===== config.mk =====
export PLATFORM = ihp-sg13g2
export DESIGN_NAME = branch_resolve_unit
export DESIGN_NICKNAME = d
export VERILOG_FILES = /design/src/rtl/branch_resolve_unit.sv
export SDC_FILE = /design/constraint.sdc
export NUM_CORES = 1
export LEC_CHECK = 0
export BUFFER_PORTS_ARGS = -buffer_cell sg13g2_buf_4
export CELL_PAD_IN_SITES_DETAIL_PLACEMENT = 0
export CELL_PAD_IN_SITES_GLOBAL_PLACEMENT = 1
export CORE_MARGIN = 20
export CORE_UTILIZATION = 43
export DETAILED_ROUTE_END_ITERATION = 7
export PLACE_DENSITY_LB_ADDON = 0.3
export SYNTH_ARGS = -nofsm -noshare
export SYNTH_HDL_FRONTEND = slang
export SYNTH_SLANG_ARGS = --single-unit

===== constraint.sdc =====
create_clock -name clk -period 4.3 [get_ports clk]
set_clock_uncertainty 0.1 [all_clocks]
set_input_delay 0.215 -clock clk [delete_from_list [all_inputs] [get_ports clk]]
set_output_delay 0.215 -clock clk [all_outputs]
set_load 0.02 [all_outputs]

===== src/rtl/branch_resolve_unit.sv =====
// Branch resolution unit: resolves conditional branches in ID, trains a
// table of 2-bit saturating direction predictors, predicts for the fetch
// stage, and keeps saturating branch / mispredict performance counters.
module branch_resolve_unit #(
    parameter int XLEN      = 32,
    parameter int BHT_DEPTH = 16,
    parameter int IDX_W     = $clog2(BHT_DEPTH),
    parameter int CNT_W     = 32
) (
    input  logic             clk,
    input  logic             rst_n,
    input  logic [IDX_W-1:0] IF_idx_i,
    output logic             Pred_taken_o,
    input  logic             ID_Branch_i,
    input  logic [2:0]       func3_i,
    input  logic [XLEN-1:0]  RS1data_i,
    input  logic [XLEN-1:0]  RS2data_i,
    input  logic [IDX_W-1:0] ID_idx_i,
    input  logic             ID_pred_taken_i,
    input  logic             Stall_i,
    input  logic             Clear_cnt_i,
    output logic             Branch_o,
    output logic             Mispredict_o,
    output logic             Illegal_o,
    output logic [CNT_W-1:0] Branch_cnt_o,
    output logic [CNT_W-1:0] Mispredict_cnt_o
);

    localparam logic [1:0] SNT = 2'b00;
    localparam logic [1:0] WNT = 2'b01;
    localparam logic [1:0] WT  = 2'b10;
    localparam logic [1:0] ST  = 2'b11;

    logic [1:0]       r_bht [BHT_DEPTH];
    logic [CNT_W-1:0] r_branch_cnt;
    logic [CNT_W-1:0] r_mispredict_cnt;

    logic             w_eq;
    logic             w_lt;
    logic             w_ltu;
    logic             w_cmp;
    logic             w_valid_f3;
    logic             w_resolve;
    logic [1:0]       w_entry;
    logic [1:0]       w_entry_next;

    assign w_eq       = (RS1data_i == RS2data_i);
    assign w_lt       = ($signed(RS1data_i) < $signed(RS2data_i));
    assign w_ltu      = (RS1data_i < RS2data_i);
    // 010 and 011 are the only holes in the branch funct3 space
    assign w_valid_f3 = (func3_i[2:1] != 2'b01);

    // Evaluate the branch condition selected by funct3
    always_comb begin
        w_cmp = 1'b0;
        case (func3_i)
            3'b000:  w_cmp = w_eq;
            3'b001:  w_cmp = ~w_eq;
            3'b100:  w_cmp = w_lt;
            3'b101:  w_cmp = ~w_lt;
            3'b110:  w_cmp = w_ltu;
            3'b111:  w_cmp = ~w_ltu;
            default: w_cmp = 1'b0;
        endcase
    end

    assign Branch_o     = ID_Branch_i & w_valid_f3 & w_cmp;
    assign Illegal_o    = ID_Branch_i & ~w_valid_f3;
    assign w_resolve    = ID_Branch_i & ~Stall_i & w_valid_f3;
    assign Mispredict_o = w_resolve & (Branch_o != ID_pred_taken_i);

    // Read straight from the table: a same-cycle update is not bypassed
    assign Pred_taken_o = r_bht[IF_idx_i][1];

    assign w_entry = r_bht[ID_idx_i];

    // Saturating step of the entry being resolved
    always_comb begin
        w_entry_next = w_entry;
        if (Branch_o) begin
            case (w_entry)
                SNT:     w_entry_next = WNT;
                WNT:     w_entry_next = WT;
                default: w_entry_next = ST;
            endcase
        end else begin
            case (w_entry)
                ST:      w_entry_next = WT;
                WT:      w_entry_next = WNT;
                default: w_entry_next = SNT;
            endcase
        end
    end

    // Predictor table: reset to weakly-not-taken, train only on resolve
    always_ff @(posedge clk or negedge rst_n) begin
        if (!rst_n) begin
            for (int i = 0; i < BHT_DEPTH; i++) begin
                r_bht[i] <= WNT;
            end
        end else if (w_resolve) begin
            r_bht[ID_idx_i] <= w_entry_next;
        end
    end

    // Taken-branch counter; a stalled cycle leaves it (and its clear) alone
    always_ff @(posedge clk or negedge rst_n) begin
        if (!rst_n) begin
            r_branch_cnt <= '0;
        end else if (!Stall_i) begin
            if (Clear_cnt_i) begin
                r_branch_cnt <= '0;
            end else if (w_resolve && Branch_o && !(&r_branch_cnt)) begin
                r_branch_cnt <= r_branch_cnt + {{(CNT_W-1){1'b0}}, 1'b1};
            end
        end
    end

    // Mispredict counter, same clear/saturation behaviour
    always_ff @(posedge clk or negedge rst_n) begin
        if (!rst_n) begin
            r_mispredict_cnt <= '0;
        end else if (!Stall_i) begin
            if (Clear_cnt_i) begin
                r_mispredict_cnt <= '0;
            end else if (Mispredict_o && !(&r_mispredict_cnt)) begin
                r_mispredict_cnt <= r_mispredict_cnt + {{(CNT_W-1){1'b0}}, 1'b1};
            end
        end
    end

    assign Branch_cnt_o     = r_branch_cnt;
    assign Mispredict_cnt_o = r_mispredict_cnt;

endmodule


[After elaboration in Yosys (flattened, before gate mapping)]
Index checks and enable logic that the tools add are counted.
Word-level totals
  register bits after elaboration: 96
  bits of input ports: 81
  output and inout port bits: 68
  logic and storage cells: 80
Operators by class
  add/sub/neg operators: 2
  order comparisons: 5
  eq/ne operators: 11
  mux-type cells: 17
  bitwise operators: 13
  reductions and logical operators: 14
Operator list (number)
  $mux 32: 4
  $add 32x1->32 const B: 2
  $lt 32x32->1: 2
  $reduce_and 32->1: 2
  $bwmux 32: 1
  $eq 32x32->1: 1
  $bmux 2 s4: 2
  $eq 3x3->1 const B: 4
  $mux 2: 6
  $ge 5x5->1 const B: 2
  $not 4->5: 2
  $demux 2 s4: 1
  $pmux 2 s2: 2
  $and 1x1->1: 6
  $pmux 1 s6: 1
  $lt 5x1->1 const B: 1
  $not 1->1: 5
  $eq 2x2->1 const B: 2
  $logic_and 1x1->1: 4
  $reduce_and 2->1: 2
  $reduce_bool 2->1: 2
  $eq 3x1->1 const B: 1
  $logic_not 3->1: 1
  $eq 2x1->1 const B: 1
  4 further kinds: 5

[Logic depth before layout (Yosys ltp)]
Gate-level depths: netlist of run 1.
  word-level depth: 9
  depth in mapped cells: 17
  depth with buffers taken out: 11

[Worst setup path before layout of run 1]
No wires, ideal clock.
  path kind: flip-flop to flip-flop
  start: register r_mispredict_cnt[1], in the netlist Mispredict_cnt_o[1]
  end: register r_mispredict_cnt[27], in the netlist Mispredict_cnt_o[27]
  setup time: 121 ps
  arrival time: 2155 ps
  path slack: 1924 ps
  stages on the path, launching flop included: 17
  clock period less this slack: 2376 ps
  cells stage by stage: dfrbpq_1 -> buf_8 -> and4_1 -> nand4_1 -> buf_4 -> or3_1 -> buf_4 -> nor3_2 -> nand4_1 -> nor2_2 -> nand4_1 -> and3_1 -> mux2_1 -> buf_8 -> buf_16 -> a21o_1 -> nand3_1
On the way
  word-level cells in the longest chain between the ends: 5
  elaborated cells on any way between the ends: 8
Ends and longest elaborated chain
  start, declared: line 36  | logic [CNT_W-1:0] r_mispredict_cnt;
  start signal, assigned: line 127  | r_mispredict_cnt <= r_mispredict_cnt + {{(CNT_W-1){1'b0}}, 1'b1};
  branches (longest 5 deep; another with $add 32x1->32)
Several ways; the timed one is not identified. The select of a mux whose other input is x is not followed.
A chain may end at the register's enable or synchronous reset.

[Worst setup path after layout of run 1]
  start: register r_mispredict_cnt[2], in the netlist Mispredict_cnt_o[2]
  end: register r_mispredict_cnt[19], in the netlist Mispredict_cnt_o[19]
Same word-level chain as after synthesis.

==> results.md, run 1 <==
* Setup-failing EPs final at 0
* Commonest cells in the netlist: 98 x nand2_1, 96 x dfrbpq_1, 76 x nand3_1
* Max Cap Viol at 0
* Cts repair resizes at 0
* DR vias at 6680
* CP endpoint kind: flop
* 1st-iter DRT viols at 333
* Fmax at 0.330 GHz
* # Post-CTS Setup Buffers at 0
* Synth area leaders: dfrbpq_1 36%, nand2_1 5.5%, nand3_1 5.3%
* Routed wire length on Metal4 at 591 um
* Total gr overflow at 0
* DP HPWL at 23500 um
* Clk Latency, worst-skew pair at 0.30 ns
* Avg Cell Area, Syn at 14.7 sq um
* Synth Cell Area at 13000 sq um
* Placed Cells at 1043
* Detail Route Antenna Nets at 0
* H-tree levels at 4
* Sequential share of power at 53.5%
* Antenna violations before repair at 0
* TNS Setup at 0 ns
* First-pass GRT wire length at 45300 um
* Worst Max-Slew Pin Slew at 0.499 ns
* Comb power frac at 14.4%
* Tcrit/Tclk final at 70.5%
* CP max stage delay at 0.29 ns
* Placeable Area at 29600 sq um
* WP buf/inv at 2
* Pre-antenna DRT Iters at 4
* Syn Nets at 965
* RSZ-0062 raised after global routing: false
* Internal power at 2.07 mW
* Post-synthesis sequential area ratio at 36.1%
* Fin. max-slew vios at 0
* HP Class: input port to flop
* Fillers at 1720
* Flop-to-flop setup slack at 1.27 ns
* Layout cell share with drive strength beyond 1 at 16.3%
* CP delay by family, top: simple AND/OR/NAND/NOR gates
* Most used cell, CP: nand4_1
* Footprint of the multi-input gates at 7440 sq um
* CP arrival at 3.11 ns
* Final Worst Setup Slack at 1.27 ns
* Final Non-Filler Cells at 1061
* Cell row count at 45
* Average wire per standard cell at 27.5 um
* N_diodes at 0
* GP Congestion at 0.520
* Metal2 WL at 15300 um
* Clock sink total at 96
* Core Util, Final at 53.5%
* DIE AREA at 45800 sq um
* Highest routed layer: Metal4
* Vert. Die Dim at 214 um
* #FFs+latches synth at 96
* Post-Place Cell Area at 15000 sq um
* I/O pin count at 149
* Yosys cell types at 35
* Relative slew slack at 80.1%
* Violated checks: max-fanout violations
* Vias in the first global route at 6935
* Syn Inst Count at 884
* Clock root cell: buf_8
* Sw Ratio at 19.3%
* Num CTS Buffers at 17
* Reg clk slew, reported paths at 0.03 ns
* Slowest cell on the critical path: nand4_1
* Yosys top cell area share at 36.1%
* Area taken by flip-flops and latches at 4700 sq um
* Max-fanout violation count at 1
* Clock power frac at 32.1%
* Port Buffer Count at 148
* Critical path class: flop to flop
* Final net count at 1144
* WP data required at 4.38 ns
* Pin count of the biggest net entering global routing at 17
* Synth-to-layout area growth at 21.2%
* Post-synth top flop: dfrbpq_1
* Area leader, netlist: dfrbpq_1
* Critical Path Start Type: flop
* Status: finished with violations
* Total wire length at 29100 um
* Min Tclk post-route at 3.03 ns
* Tapcell count at 0
* TritonCTS clock tree: built
* Dpl ws at 1.33 ns
* Top-count cell post-synth: nand2_1
* Die Span X at 214 um
* Number of vias per cell at 6.30
* Power density cells at 163 nW/um^2
* Crit path max fanout at 7
* Cts hold-fix bufs at 1
* CTS Buffer Depth at 2
* Yosys synthesis warning count at 1
* Lkg Pwr at 949 nW
* Net switching power at 497 uW
* Fin Hold WS at 0.0379 ns
* Final count of hold timing violations at 0
* Final Cell Area at 15800 sq um
* Starting Density at 44.1%
* Tot GR Track Use at 8.48%
* DR WL Metal3 at 13200 um
* Power, Total at 2.57 mW
* Critical Path, Cell by Cell: and4_1 > nand4_1 > or3_1 > nor3_2 > nand4_1 > nor2_2 > nand4_1 > and3_1 > mux2_1 > buf_1 > buf_1 > and4_1 > or3_1
* Maximum vdd ir drop at 2.28 mV
* Remaining DRCs at 0
[cells by family after synthesis]
logic type | count (synthesis) | synth area share (%)
simple gates | 478 | 34.6
xor+xnor | 29 | 3.23
mux | 51 | 9.40
flops | 96 | 36.1
compound gates | 128 | 9.91
buf+inv | 102 | 6.83
[worst min-delay path: stages]
cell and delay, ns:
buf_4 0.08, nand2_1 0.04, nand3_1 0.06
[state kept, by name, indices dropped and copies added, names as in the netlist]
register	flops
r_bht	32
Mispredict_cnt_o	32
Branch_cnt_o	32
[path summary, 6_finish.rpt]
check,to,startpoint,depth (start not counted)
setup / recovery,Mispredict_cnt_o[19],Mispredict_cnt_o[2],13
hold / removal,Mispredict_cnt_o[1],Stall_i,3
setup reg to reg,Mispredict_cnt_o[19],Mispredict_cnt_o[2],13
hold reg to reg,r_bht[10],r_bht[10],1
max in group asynchronous,Branch_cnt_o[0],rst_n,6
min in group asynchronous,Mispredict_cnt_o[23],rst_n,2
[layer usage]
| metal | up-vias | global-route usage, % |
|---|---|---|
| Metal5 | - | 0 |
| Metal4 | 0 | 0.127 |
| Metal3 | 78 | 14.0 |
| Metal2 | 3020 | 20.5 |
| Metal1 | 3582 | - |
[cell usage in the layout, fill, tap and decap left out, drive strengths merged]
cell type and n:
a21o 6, a21oi 25, a221oi 11, a22oi 18, and2 19, and3 15
and4 12, buf 237, dfrbpq 96, dlygate4sd3 1, inv 41, mux2 36
mux4 15, nand2 99, nand2b 34, nand3 76, nand3b 4, nand4 23
nor2 46, nor2b 62, nor3 27, nor4 13, o21ai 68, or2 5
or3 14, or4 29, xnor2 10, xor2 19
[layout make-up]
| type | instances | area share, % |
|---|---|---|
| clock buffer | 17 | 4.74 |
| inverter | 41 | 1.41 |
| multi-input combinational | 686 | 47.1 |
| sequential | 96 | 29.8 |
| timing repair buffer | 221 | 17.0 |
[power groups by stage]
stage | sequential, mW | combinational [mW] | clock (mW)
final | 1.38 | 0.370 | 0.826
after detailed placement | 1.39 | 0.370 | 0
after global placement | 1.39 | 0.369 | 0
after floorplan | 1.38 | 0.222 | 0
after CTS | 1.38 | 0.374 | 0.837
after global routing | 1.39 | 0.405 | 0.872
Power figures use the tool's default switching activity.
==> inputs of run 2 (changes only) <==
--- a/config.mk
+++ b/config.mk
@@ -5,11 +5,12 @@
 export SDC_FILE = /design/constraint.sdc
 export NUM_CORES = 1
 export LEC_CHECK = 0
+export ABC_AREA = 1
 export BUFFER_PORTS_ARGS = -buffer_cell sg13g2_buf_4
 export CELL_PAD_IN_SITES_DETAIL_PLACEMENT = 0
 export CELL_PAD_IN_SITES_GLOBAL_PLACEMENT = 1
 export CORE_MARGIN = 20
-export CORE_UTILIZATION = 43
+export CORE_UTILIZATION = 42
 export DETAILED_ROUTE_END_ITERATION = 7
 export PLACE_DENSITY_LB_ADDON = 0.3
 export SYNTH_ARGS = -nofsm -noshare
==> constraint.sdc (replaced) <==
create_clock -name clk -period 2.85 [get_ports clk]
set_clock_uncertainty 0.1 [all_clocks]
set_input_delay 0.1425 -clock clk [delete_from_list [all_inputs] [get_ports clk]]
set_output_delay 0.1425 -clock clk [all_outputs]
set_load 0.02 [all_outputs]
==> results.md, run 2 <==
* Tapcell count at 0
* Antenna violations before repair at 0
* Commonest cells in the netlist: 215 x nand2_1, 143 x inv_1, 104 x nor2_1
* Total wire length at 26500 um
* DR vias at 6734
* Xor-xnor portion of the synthesized cell area at 0.489%
* Most frequent cells in the layout: 198 x nand2_1, 155 x buf_4, 143 x inv_1
* Critical path class: flop to flop
* Total gr overflow at 0
* Min Tclk post-route at 2.66 ns
* GP Congestion at 0.502
* Max Cap Viol at 0
* Core Util, Final at 57.0%
* CP endpoint kind: flop
* Power density cells at 245 nW/um^2
* 1st-iter DRT viols at 314
* Yosys synthesis warning count at 1
* Pin count of the biggest net entering global routing at 17
* Vert. Die Dim at 208 um
* Reg clk slew, reported paths at 0.03 ns
* Syn Inst Count at 972
* Compound-Gate Fraction of Synth Area at 10.7%
* H-tree levels at 4
* Final net count at 1301
* Layout cell share with drive strength beyond 1 at 20.4%
* Clock sink total at 96
* Detail Route Antenna Nets at 0
* Status: finished with violations
* N_diodes at 0
* Final count of hold timing violations at 0
* #FFs+latches synth at 96
* Clock root cell: buf_8
* HP Class: input port to flop
* Critical Path Start Type: flop
* Post-synthesis sequential area ratio at 39.6%
* I/O pin count at 149
* TritonCTS clock tree: built
* Placeable Area at 27300 sq um
* Syn Nets at 1053
* CP arrival at 2.74 ns
* Setup-failing EPs final at 0
* Hold Startpoint: Stall_i
* DR WL Metal3 at 11600 um
* Relative slew slack at 85.5%
* Tot GR Track Use at 8.19%
* Post-synth top flop: dfrbpq_1
* Violated checks: max-fanout violations
* Yosys cell types at 26
* Avg Cell Area, Syn at 12.2 sq um
* Maximum vdd ir drop at 10.9 mV
* Final Cell Area at 15600 sq um
* Yosys top cell area share at 39.6%
* Commonest non-fill, non-tap cell in the layout: nand2_1
* Largest family of logic cells by synthesized area: simple AND/OR/NAND/NOR gates
* Synth Cell Area at 11900 sq um
* Remaining DRCs at 0
* Clk Latency, worst-skew pair at 0.30 ns
* Post-Place Cell Area at 14300 sq um
* Area leader, netlist: dfrbpq_1
* Metal2 WL at 14300 um
* Pre-antenna DRT Iters at 5
* CP Launch Point: Branch_cnt_o[1]
* Routed wire length on Metal4 at 501 um
* CTS Buffer Depth at 2
* R2R Path Start: Branch_cnt_o[1]
* Worst Max-Slew Pin Slew at 0.364 ns
* DP HPWL at 21400 um
* Tcrit/Tclk final at 93.5%
* Simple-Gate Fraction of Synth Area at 39.3%
* Synth-to-layout area growth at 31.0%
* Starting Density at 43.5%
* Vias in the first global route at 6772
* Top-count cell post-synth: nand2_1
* Num CTS Buffers at 17
* Fin. max-slew vios at 0
* Synth area leaders: dfrbpq_1 40%, nand2_1 13%, inv_1 6.6%
* Cell row count at 43
* Port Buffer Count at 148
* Fmax at 0.375 GHz
* Lkg Pwr at 816 nW
* Number of vias per cell at 5.53
* First-pass GRT wire length at 41800 um
* DIE AREA at 43300 sq um
* Mux contribution to synthesized area at 0%
* Max-fanout violation count at 1
* Die Span X at 208 um
* RSZ-0062 raised after global routing: true
* Flop-to-flop setup slack at 0.19 ns
* Average wire per standard cell at 21.7 um
* Crit path max fanout at 5
* WP data required at 2.93 ns
run 2: path summary, 6_finish.rpt:
path	end	depth (start not counted)
setup / recovery	Branch_cnt_o[20]	20
hold / removal	Branch_cnt_o[23]	4
setup reg to reg	Branch_cnt_o[20]	20
hold reg to reg	r_bht[20]	2
max in group asynchronous	Branch_cnt_o[14]	5
min in group asynchronous	Mispredict_cnt_o[20]	2
run 2: final cells by class:
type                            instances  area (sq um)
Inverter                              143           778
Clock buffer                           17           749
Sequential cell                        96          4710
Timing Repair Buffer                  267          3270
Fill cell                            1619         11700
Multi-Input combinational cell        695          6060
run 2: metrics by stage:
stage	setup WS [ns]	TNS [ns]	std cells	total power [mW]	hold slack (ns)
floorplan	0.0546	0	972	2.33	0.140
CTS	0.00614	0	1196	3.81	0.0442
global placement	0.0457	0	1174	2.56	0.181
finish	0.186	0	1218	3.82	0.0567
detailed placement	-0.121	-2.66	1174	2.56	0.185
global route	-0.0482	-0.958	1218	3.97	0.0689
run 2: kinds of logic (layout without fill, tap and decap cells):
kind of cell	Yosys count	count (layout)
buffers and inverters	181	427
AO/OA/AOI/OAI	133	133
flip-flops	96	96
AND/OR/NAND/NOR	558	558
XOR/XNOR	4	4
run 2: critical path, cell delays in order, from the launching register on:
cell and delay [ns]:
dfrbpq_1 0.19, nand2_2 0.08, nor3_2 0.11, nand4_1 0.17, nor3_2 0.11, nand4_1 0.16, nor3_2 0.11, nand4_1 0.19
nor3_2 0.12, nand4_1 0.19, nor3_2 0.12, nand4_1 0.16, nor3_2 0.10, nand4_1 0.16, nand2_1 0.07, nand2_2 0.06
nand2_2 0.08, buf_8 0.10, buf_8 0.08, nand2_2 0.04, nand2_1 0.04
run 2: repair_timing:
item,CTS,global route
setup buffers,4,22
endpoints found under the hold margin,1,0
pin swaps,0,1
setup endpoints to repair,31,63
gates resized for setup,0,58
hold buffers,1,0
run 2: report_power, final:
part	switching (mW)	internal [mW]
clock	0.401	0.840
sequential	0.0582	1.98
combinational	0.282	0.250
run 2: per-layer routing:
layer | vias to the layer above | GRT usage, % | share of wire [%]
Metal4 | 0 | 0 | 1.9
Metal5 | - | 0 | 0
Metal3 | 102 | 13.1 | 44
Metal1 | 3706 | - | -
Metal2 | 2926 | 20.4 | 54
